## src/rtl/mod_n_time_counter.sv

```systemverilog
// Modulo-N time-digit counter: cascade count up/down, preset load, press-and-hold adjust
// with auto-repeat, binary + BCD outputs and a one-cycle wrap carry for the next stage.
module mod_n_time_counter #(
  parameter int WIDTH         = 6,
  parameter int MODULUS       = 60,
  parameter int REPEAT_DELAY  = 500,
  parameter int REPEAT_PERIOD = 50
) (
  input  logic             clock,
  input  logic             reset,
  input  logic [WIDTH-1:0] data_in,
  input  logic             load,
  input  logic             enable,
  input  logic             adjust,
  input  logic             down,
  output logic [WIDTH-1:0] count,
  output logic [3:0]       tens,
  output logic [3:0]       ones,
  output logic             carry,
  output logic             adjusting
);

  localparam int TMAX = (REPEAT_DELAY > REPEAT_PERIOD) ? REPEAT_DELAY : REPEAT_PERIOD;
  localparam int TW   = $clog2(TMAX + 1);
  localparam logic [WIDTH-1:0] TOP      = WIDTH'(MODULUS - 1);
  localparam logic [TW-1:0]    T_DELAY  = TW'(REPEAT_DELAY - 1);
  localparam logic [TW-1:0]    T_PERIOD = TW'(REPEAT_PERIOD - 1);

  typedef enum logic [1:0] {IDLE, HOLD, REPEAT} state_t;

  state_t          state;
  logic [TW-1:0]   timer;
  logic            adjust_prev;

  logic             step;
  logic             at_wrap;
  logic [WIDTH-1:0] stepped;
  logic [WIDTH-1:0] nxt;
  logic             carry_n;
  logic [3:0]       tens_n;
  logic [3:0]       ones_n;

  always_comb begin
    step = 1'b0;
    case (state)
      IDLE:    step = adjust & ~adjust_prev;
      HOLD:    step = adjust & (timer == T_DELAY);
      REPEAT:  step = adjust & (timer == T_PERIOD);
      default: step = 1'b0;
    endcase

    at_wrap = down ? (count == '0) : (count == TOP);
    if (down) stepped = (count == '0) ? TOP : count - WIDTH'(1);
    else      stepped = (count == TOP) ? '0 : count + WIDTH'(1);

    // Only a cascade tick can produce carry; load and adjust swallow a coincident tick.
    nxt     = count;
    carry_n = 1'b0;
    if (load)        nxt = (data_in > TOP) ? TOP : data_in;
    else if (step)   nxt = stepped;
    else if (enable) begin
      nxt     = stepped;
      carry_n = at_wrap;
    end

    tens_n = 4'(32'(nxt) / 32'd10);
    ones_n = 4'(32'(nxt) % 32'd10);
  end

  always_ff @(posedge clock) begin
    if (reset) begin
      count       <= '0;
      tens        <= '0;
      ones        <= '0;
      carry       <= 1'b0;
      state       <= IDLE;
      timer       <= '0;
      adjust_prev <= 1'b1;  // a button held through reset must be released before it steps
      adjusting   <= 1'b0;
    end else begin
      count       <= nxt;
      tens        <= tens_n;
      ones        <= ones_n;
      carry       <= carry_n;
      adjust_prev <= adjust;
      // FSM timing runs regardless of whether load overrode the step.
      case (state)
        IDLE: begin
          timer <= '0;
          if (adjust && !adjust_prev) begin
            state     <= HOLD;
            adjusting <= 1'b1;
          end
        end
        HOLD: begin
          if (!adjust) begin
            state     <= IDLE;
            adjusting <= 1'b0;
            timer     <= '0;
          end else if (timer == T_DELAY) begin
            state <= REPEAT;
            timer <= '0;
          end else begin
            timer <= timer + TW'(1);
          end
        end
        REPEAT: begin
          if (!adjust) begin
            state     <= IDLE;
            adjusting <= 1'b0;
            timer     <= '0;
          end else if (timer == T_PERIOD) begin
            timer <= '0;
          end else begin
            timer <= timer + TW'(1);
          end
        end
        default: begin
          state     <= IDLE;
          adjusting <= 1'b0;
          timer     <= '0;
        end
      endcase
    end
  end

endmodule

```

## config.mk

```make
export PLATFORM = asap7
export DESIGN_NAME = mod_n_time_counter
export DESIGN_NICKNAME = d
export VERILOG_FILES = /design/src/rtl/mod_n_time_counter.sv
export SDC_FILE = /design/constraint.sdc
export NUM_CORES = 1
export LEC_CHECK = 0
export ABC_AREA = 0
export BUFFER_PORTS_ARGS = -buffer_cell BUFx3_ASAP7_75t_R
export CAP_MARGIN = 40
export CORE_MARGIN = 2.5
export CORE_UTILIZATION = 50
export CORNER = TC
export DETAILED_ROUTE_END_ITERATION = 12
export GPL_TIMING_DRIVEN = 0
export PLACE_DENSITY = 0.69
export SLEW_MARGIN = 0
export SYNTH_ARGS = -nofsm -noshare
export SYNTH_HDL_FRONTEND = slang
export SYNTH_SLANG_ARGS = --single-unit
```

## constraint.sdc

```tcl
# times in ps, capacitances in fF
create_clock -name clock -period 735 [get_ports clock]
set_clock_uncertainty 20 [all_clocks]
set_input_delay 36.75 -clock clock [delete_from_list [all_inputs] [get_ports clock]]
set_output_delay 36.75 -clock clock [all_outputs]
set_load 2 [all_outputs]
```

# Yosys cells after proc, flatten, opt, wreduce, memory -nomap -nowiden
# Cells that the tools add are included.
[totals] ff_bits=28 input_bits=12 out_inout_bits=16 wordCells=58
[op_classes] add_sub_neg=3 div_mod_pow=2 n_lt_le_gt_ge=1 eq_ne=9 muxes=22 bitwise_logic=5 reduce_logical=8
[ops] op="6-bit 2-to-1 mux" count=7
[ops] op="9-bit 2-to-1 mux" count=4
[ops] op="6-bit by 4-bit divider with 32-bit output, second input constant" count=1
[ops] op="6-bit by 4-bit modulo with 32-bit output, second input constant" count=1
[ops] op="9-bit case mux with 2 select lines" count=1
[ops] op="9-bit by 1-bit adder with 9-bit output, second input constant" count=1
[ops] op="9-bit by 6-bit == test with 1-bit output, second input constant" count=1
[ops] op="9-bit == test, second input constant" count=1
[ops] op="2-bit 2-to-1 mux" count=4
[ops] op="6-bit by 1-bit adder with 6-bit output, second input constant" count=1
[ops] op="6-bit == test, second input constant" count=1
[ops] op="6-bit > comparator, second input constant" count=1
[ops] op="6-bit zero test" count=1
[ops] op="2-bit inequality test, second input constant" count=3
[ops] op="2-bit case mux with 3 select lines" count=1
[ops] op="6-bit by 1-bit subtractor with 6-bit output, second input constant" count=1
[ops] op="4-bit OR reduction" count=1
[ops] op="1-bit AND" count=3
[ops] op="1-bit 2-to-1 mux" count=3
[ops] op="3-bit inequality test, second input constant" count=1
[ops] op="1-bit case mux with 3 select lines" count=1
[ops] op="3-bit AND reduction" count=1
[ops] op="2-bit by 1-bit == test with 1-bit output, second input constant" count=1
[ops] op="2-bit == test, second input constant" count=1
[ops] op="7 further kinds" count=8

# Depth between registers and ports, before layout
# Gate-level depths: netlist of run 1.
[logic_depth] ltp_word=7 ltp_mapped=10 depth_no_buf=8

# Worst setup path after synthesis of run 1
# No wires, ideal clock.
[synth_timing] path_kind="flip-flop to flip-flop" from="register timer[0]" to="register ones[3]" setup_ps=19.9 t_arrival_ps=355.3 required_time_ps=695.1 slack_ps=339.8 path_stages_with_launch=9 n_path_buf=0 period_less_slack_ps=395.2 path_cell_list="DFFHQNx1 > OR5x1 > OR3x1 > AO21x1 > AND2x2 > AOI221x1 > AND5x1 > AO21x1 > OA31x2"
[synth_between] elab_chain_cells=6 word_cells_on_any_way=8 cone_classes="div (1); eq/ne (2); mux (3); bitwise (2)"
[synth_rtl] item="from (decl)" line="32" source="logic [TW-1:0] timer;"
[synth_rtl] item="from (signal assigned)" line="104" source="timer <= timer + TW'(1);"
[synth_rtl] item="from (signal assigned)" line="115" source="timer <= timer + TW'(1);"
[synth_rtl] item="9-bit by 6-bit == test with 1-bit output or 9-bit == test (tied branches)" line="48, 47"
[synth_rtl] item="1-bit AND, on equally long branches" line="48, 47"
[synth_rtl] item="1-bit case mux with 3 select lines *" line="45" source="case (state)"
[synth_rtl] item="6-bit 2-to-1 mux *" line="60" source="else if (step) nxt = stepped;"
[synth_rtl] item="6-bit 2-to-1 mux *" line="59" source="if (load) nxt = (data_in > TOP) ? TOP : data_in;"
[synth_rtl] item="6-bit by 4-bit modulo with 32-bit output *" line="67" source="ones_n = 4'(32'(nxt) % 32'd10);"
[synth_rtl] item="to (signal assigned)" line="83" source="ones <= ones_n;"
[synth_rtl] item="to (decl)" line="18" source="output logic [3:0] ones,"
# Mark *: on every way between the ends. The rest lies on a longest branch, timed or not.
# A chain may end at the register's enable or synchronous reset.

# Final worst setup path of run 1
# Same ends and word-level chain as after synthesis.

==> key figures, run 1 <==
Floorplanning
  – Die height: 12.4 µm
  – Starting Density: 0.534
  – Die Area: 154 µm²
  – Core ar.: 51.6 µm²
  – # IOs: 28
  – Die Width: 12.4 µm
  – Rows: 26

Critical path
  – Crit-path max FO: 7
  – Flop-to-flop setup slack: 311 ps
  – Required time worst endpoint: 756 ps
  – CP endpoint kind: flip-flop
  – Crit path arrival time: 444 ps
  – Startpoint Class: flip-flop
  – Crit Path Class: flip-flop to flip-flop

Route
  – WL M4: 42 µm
  – Initial DRC count: 32
  – M2 Wirelength: 226 µm
  – Drt wl/cell: 1.67 µm
  – ANT nets after route: 0
  – Vias/cell: 6.67
  – Drt total wl: 537 µm
  – Via Count: 2140
  – Pre-Repair DR Iteration Count: 3
  – M3 wirelength from detailed routing: 241 µm
  – DR DRC count: 0

Place
  – Post-DP Area: 31.3 µm²
  – RePlAce Congestion: 0.534
  – Detail Placement HPWL: 433 µm
  – IO Port Bufs: 26

CTS
  – Worst-path clk slew: 47 ps
  – Clock latency on the worst-skew pair: 52 ps
  – TritonCTS Buffers: 3
  – CTS sink count: 26
  – H-Tree Depth: 1
  – Clock root buffer master: BUFx2
  – CTS tree: built
  – Post-CTS Setup Inserts: 0
  – Max Root-Sink Buffers: 2

Logic synthesis
  – Post-Syn Area per Cell: 0.118 µm²
  – Cells after synthesis: 233
  – Netlist area before placement: 27.5 µm²
  – Net Count, Synth: 245
  – FFs w/ async S/R, synth: 0
  – Distinct cells, synth: 38
  – Most used flip-flop cell after synthesis: DFFHQNx1
  – Yosys warnings: 1
  – Seq/Total Area, Yosys: 0.275
  – Yosys reg bits: 26

Layout
  – ANT cells: 0
  – Area Growth Syn to Fin: 16.4%
  – Net count, final: 282
  – Design Area, Final: 32.0 µm²
  – Share of post-route cells with drive strength above 1: 0.416
  – Final cell utilization of the core: 0.622
  – Most frequent cells in the layout: INVx1 (32), BUFx3 (30), DFFHQNx1 (26)
  – Most common cell after layout, fill and taps aside: INVx1

Timing
  – Fin. max-slew vios: 0
  – Min Hold Slack: 4.72 ps
  – Final min period: 424 ps
  – Relative slew slack: 0.732
  – Fin crit share: 0.576
  – Final setup violation count: 0
  – Max Fclk: 2360 MHz
  – Post-route setup TNS: 0 ps
  – RSZ-0062 raised after global routing: no
  – Hold Vio Cnt, Final: 0
  – Worst-margin pin slew: 85.7 ps

Outcome
  – Status: complete, no violations

Min path
  – HP Class: primary input to flip-flop

Global route
  – Grt total ovfl: 0
  – Largest net degree at the start of global routing: 16
  – Vias in the first global route: 1976
  – First-pass GRT wire length: 873 µm
  – Gr usage total: 0.0425

Power
  – Cell Pwr Density: 3200 nW/µm²
  – Pleak: 27.7 nW
  – Peak supply drop: 0.905 mV

Job
  – Max-Cap Viols: 0
==> per-layer routing <==
layer	part of all wire	track usage	vias to the layer above
M2	0.42	0.0956	1166
M5	0.048	0.0139	0
M1	-	-	884
M6	0	0	0
M7	0	0	-
M3	0.45	0.0794	74
M4	0.078	0.0175	16
==> area by class of cell <==
cell class	instances	area, µm²
clock buffer	3	0.219
multi-input combinational	161	17.4
buffer	13	1.12
tie	1	0.0437
inverter	32	1.40
fill	306	19.5
tap	52	1.52
sequential	26	7.58
timing repair buffer	32	2.71
clock inverter	1	0.0729
==> state kept, by name, summed over array words and instances, names as in the netlist <==
name         count
timer            9
count            6
adjusting        1
adjust_prev      1
carry            1
tens             3
ones             3
state            2
==> worst max-delay path, cell delays in order, from the launching register on <==
cell      delay [ps]
DFFHQNx1          79
OR5x1             59
OR3x1             41
AO21x1            38
AND2x2            32
AOI221x1          43
AND5x1            51
AO21x1            19
OA31x2            28
==> power by group <==
group          switching (mW)  internal (mW)
Combinational          0.0191         0.0198
Sequential           0.000911         0.0449
Clock                  0.0129        0.00485
Total                  0.0329         0.0695
==> synth_stat cells (all sizes together) (4+ instances only) <==
library cell  count  area [µm²]
AND2             21        1.90
OA21             14        1.43
DFFHQN           26        7.58
OR3              18        1.57
OA211             9        1.05
NOR2              7       0.612
XNOR2             4       0.671
BUF              13        1.12
OAI21             6       0.700
OR2               6       0.525
AO21             12        1.05
AOI21             4       0.467
AND3             15        1.31
AO221             4       0.598
NAND2             8       0.700
OR4               5       0.525
INV              32        1.40
OA31              4       0.875
==> kinds of logic after synthesis <==
group | Yosys count | synth area share
other | 1 | 0.00159
AOI/OAI and AO/OA | 60 | 0.264
and+or+nand+nor | 94 | 0.326
DFF | 26 | 0.275
xor gates and xnor gates | 7 | 0.0418
buffers and inverters | 45 | 0.0916
==> worst paths after layout <==
check	from	endpoint	cells past startpoint
worst min-delay path	reset	count[2]	4
worst min register to register	state[1]	state[0]	1
worst max-delay path	timer[0]	ones[3]	8
worst max register to register	timer[0]	ones[3]	8
==> metrics by stage <==
| stage | setup slack [ps] | power (mW) | instances |
|---|---|---|---|
| after global placement | 317 | 0.0863 | 311 |
| final | 311 | 0.102 | 321 |
| after floorplan | 340 | 0.0780 | 233 |
| after global routing | 295 | 0.106 | 321 |
| after detailed placement | 317 | 0.0863 | 311 |
| after CTS | 309 | 0.103 | 320 |
==> repair_timing <==
| action | in CTS | in global routing |
|---|---|---|
| hold buffers | 5 | 1 |
| endpoints found under the hold margin | 4 | 1 |
| resized for setup | 0 | 0 |
Note: power is estimated with default switching activity, not from simulation.
==> inputs of run 2 (changes only) <==
- PLACE_DENSITY: 0.69 -> 0.72
- clock period: 735 -> 360 ps (I/O delays scaled with it)
==> run 2 against run 1 <==
  * Largest cell class unchanged
  * Critical endpoint unchanged
  * Worst hold slack got worse by 0.38 ps
  * Critical path type unchanged
  * The flow now finishes with violations (setup timing)
  * Power increased by 120%
  * Worst setup slack got worse by 340 ps
  * First-iteration DRC count increased by 84%
  * Wire length increased by 14%
  * Fmax increased by 10%
  * Sequential power increased by 100%
  * Count of clock-buffer cells in the layout unchanged
==> key figures, run 2 (same netlist as run 1, synthesis figures left out) <==
Layout
  – Most flops, register: timer
  – Design Area, Final: 35.4 µm² (+10%)
  – Net count, final: 314 (+11%)
  – Max reg flops: 9 (unchanged)
  – Area Growth Syn to Fin: 28.6%
  – Share of post-route cells with drive strength above 1: 0.498 (+0.0820)
  – ANT cells: 0 (unchanged)
  – Regs by FF count: timer: 9 flops, count: 6 flops
  – Most frequent cells in the layout: BUFx3 (53), INVx1 (32), DFFHQNx1 (25)
  – Most common cell after layout, fill and taps aside: BUFx3

Route
  – ANT nets after route: 0 (unchanged)
  – DR DRC count: 0 (unchanged)
  – Via Count: 2348 (+9.7%)
  – Drt total wl: 610 µm (+14%)
  – Pre-Repair DR Iteration Count: 3 (unchanged)
  – Vias/cell: 6.65 (-0.23%)
  – Drt wl/cell: 1.73 µm (+3.3%)
  – Initial DRC count: 59 (+84%)

Power
  – Cell Pwr Density: 6290 nW/µm² (+97%)
  – Peak supply drop: 1.74 mV (+92%)
  – Power Total: 0.223 mW (+120%)
  – P_int: 0.150 mW (+120%)
  – Sw Share: 0.326 (+0.00430)
  – Reg power frac: 0.419 (-0.028)
  – Clock share of power: 0.168 (-0.005)
  – Combinational share of power: 0.413 (+0.033)
  – Switching power: 0.0725 mW (+120%)
  – Pleak: 33.4 nW (+20%)

Critical path
  – Reg2reg start: count[3]
  – Reg2reg end: ones[3]
  – CP peak stage delay: 57 ps (-22 ps)
  – Critical Path End: ones[3]
  – Flop-to-flop setup slack: -24 ps (-336 ps)
  – CP top delay family: simple AND/OR/NAND/NOR gates
  – R2R cell count: 11 (+3)
  – Crit Path Class: flip-flop to flip-flop
  – Startpoint Class: flip-flop
  – Required time worst endpoint: 384 ps (-371 ps)
  – Crit path depth: 11 (+3)
  – CP Cell Sequence: BUFx3, OR4x2, BUFx6f, OA31x2, OAI21x1, AO221x1, AND3x2, BUFx6f, AND2x2, AND3x1, OA31x2
  – Crit-path max FO: 10 (+3)
  – CP endpoint kind: flip-flop
  – Crit path arrival time: 408 ps (-36 ps)
  – Worst setup startpoint: count[3]
  – Critical-path top delay cell: DFFHQNx1
  – Crit path buf inv count: 3 (+3)

Timing
  – Fin crit share: 1.07 (+0.491)
  – Final setup margin: -24.2 ps (-336 ps)
  – Worst-margin pin slew: 62.8 ps (-22.9 ps)
  – RSZ-0062 raised after global routing: yes
  – Final setup violation count: 6 (+6)
  – Final min period: 384 ps (-39.4 ps)
  – Fin. max-slew vios: 0 (unchanged)
  – Hold Vio Cnt, Final: 0 (unchanged)
  – Min Hold Slack: 4.35 ps (-0.377 ps)
  – Relative slew slack: 0.804 (+0.0714)
  – Max Fclk: 2600 MHz (+10%)

Floorplanning
  – Die Area: 154 µm² (unchanged)
  – Rows: 26 (unchanged)
  – Die height: 12.4 µm (unchanged)
  – # IOs: 28 (unchanged)
  – Starting Density: 0.534 (unchanged)
  – Die Width: 12.4 µm (unchanged)
  – Core ar.: 51.6 µm² (unchanged)

CTS
  – Max Root-Sink Buffers: 2 (unchanged)
  – TritonCTS Buffers: 3 (unchanged)
  – H-Tree Depth: 1 (unchanged)
  – Clock latency on the worst-skew pair: 53 ps (about the same)
  – CTS sink count: 26 (unchanged)
  – Worst-path clk slew: 46 ps (about the same)
  – CTS tree: built
  – Clock root buffer master: BUFx2

Min path
  – Hold path depth: 3 (-1)
  – HP Class: primary input to flip-flop

Global route
  – Gr usage total: 0.0468 (+0.00431)
  – First-pass GRT wire length: 955 µm (+9.4%)
  – Vias in the first global route: 2083 (+5.4%)
  – Grt total ovfl: 0 (unchanged)
  – Largest net degree at the start of global routing: 16 (unchanged)

Job
  – Max-Cap Viols: 0 (unchanged)

Place
  – Post-DP Area: 31.5 µm² (+0.51%)
  – RePlAce Congestion: 0.545 (+2.1%)
  – IO Port Bufs: 26 (unchanged)
  – Detail Placement HPWL: 424 µm (-2.1%)

Outcome
  – Failing checks: setup timing
  – Status: finished, violations left
==> run 2: changes by cell type in the layout (fill, tap and decap cells not counted), sizes merged <==
cell  previous run  this run
BUF             48        79
OA21            14        15
==> run 2: routing by layer <==
layer	up-vias	wire (µm)	track usage
M7	-	0	0
M6	0	0	0
M5	0	17	0.0123
M4	15	56	0.0115
M3	127	291	0.0927
M2	1257	245	0.109
M1	949	-	-
==> run 2: layout make-up <==
type                       count  area (µm²)
buffer                        12        1.06
clock buffer                   3       0.219
clock inverter                 1      0.0729
fill                         301        16.2
inverter                      32        1.40
multi-input combinational    162        17.9
sequential                    26        7.60
tap                           52        1.52
tie                            1      0.0437
timing repair buffer          64        5.61
==> run 2: power groups by stage <==
stage / logic (mW) / registers [mW] / clock network [mW]
2_1_floorplan: 0.0629 / 0.0972 / 0
3_3_place_gp: 0.0799 / 0.0974 / 0
3_5_place_dp: 0.0799 / 0.0974 / 0
4_1_cts: 0.0882 / 0.0934 / 0.0382
5_1_grt: 0.0958 / 0.0937 / 0.0406
6_report: 0.0919 / 0.0934 / 0.0375
==> run 2: worst min path at each step <==
stage | from | endpoint | slack [ps]
3_5_place_dp | reset | count[2] | 15
2_1_floorplan | reset | count[2] | -5
3_3_place_gp | reset | count[2] | 15
4_1_cts | load | count[0] | 1
6_report | load | count[0] | 4
5_1_grt | load | count[0] | 2
==> run 2: what timing repair did <==
action | 4_1_cts | 5_1_grt
setup buffers | 22 | 5
gates cloned | 1 | 1
hold buffers | 10 | 0
pin swaps | 13 | 13
resized for setup | 2 | 3
hold endpoints to repair | 8 | 0
setup endpoints to repair | 6 | 5
==> run 2: per-stage QoR <==
step | utilization | TNS (ps) | setup slack, ps | cells
final | 0.687 | -115 | -24.2 | 353
after global placement | 0.611 | -199 | -47.2 | 311
after global routing | 0.687 | -157 | -30.6 | 353
after CTS | 0.672 | -101 | -23.6 | 347
after detailed placement | 0.611 | -196 | -46.5 | 311
after floorplan | - | -82.9 | -24.3 | 233
==> run 2: tightest hold or removal path: cells and delay by family <==
| kind | cells | cell delay (ps) |
|---|---|---|
| buf+inv | 2 | 43 |
| compound gates | 1 | 35 |
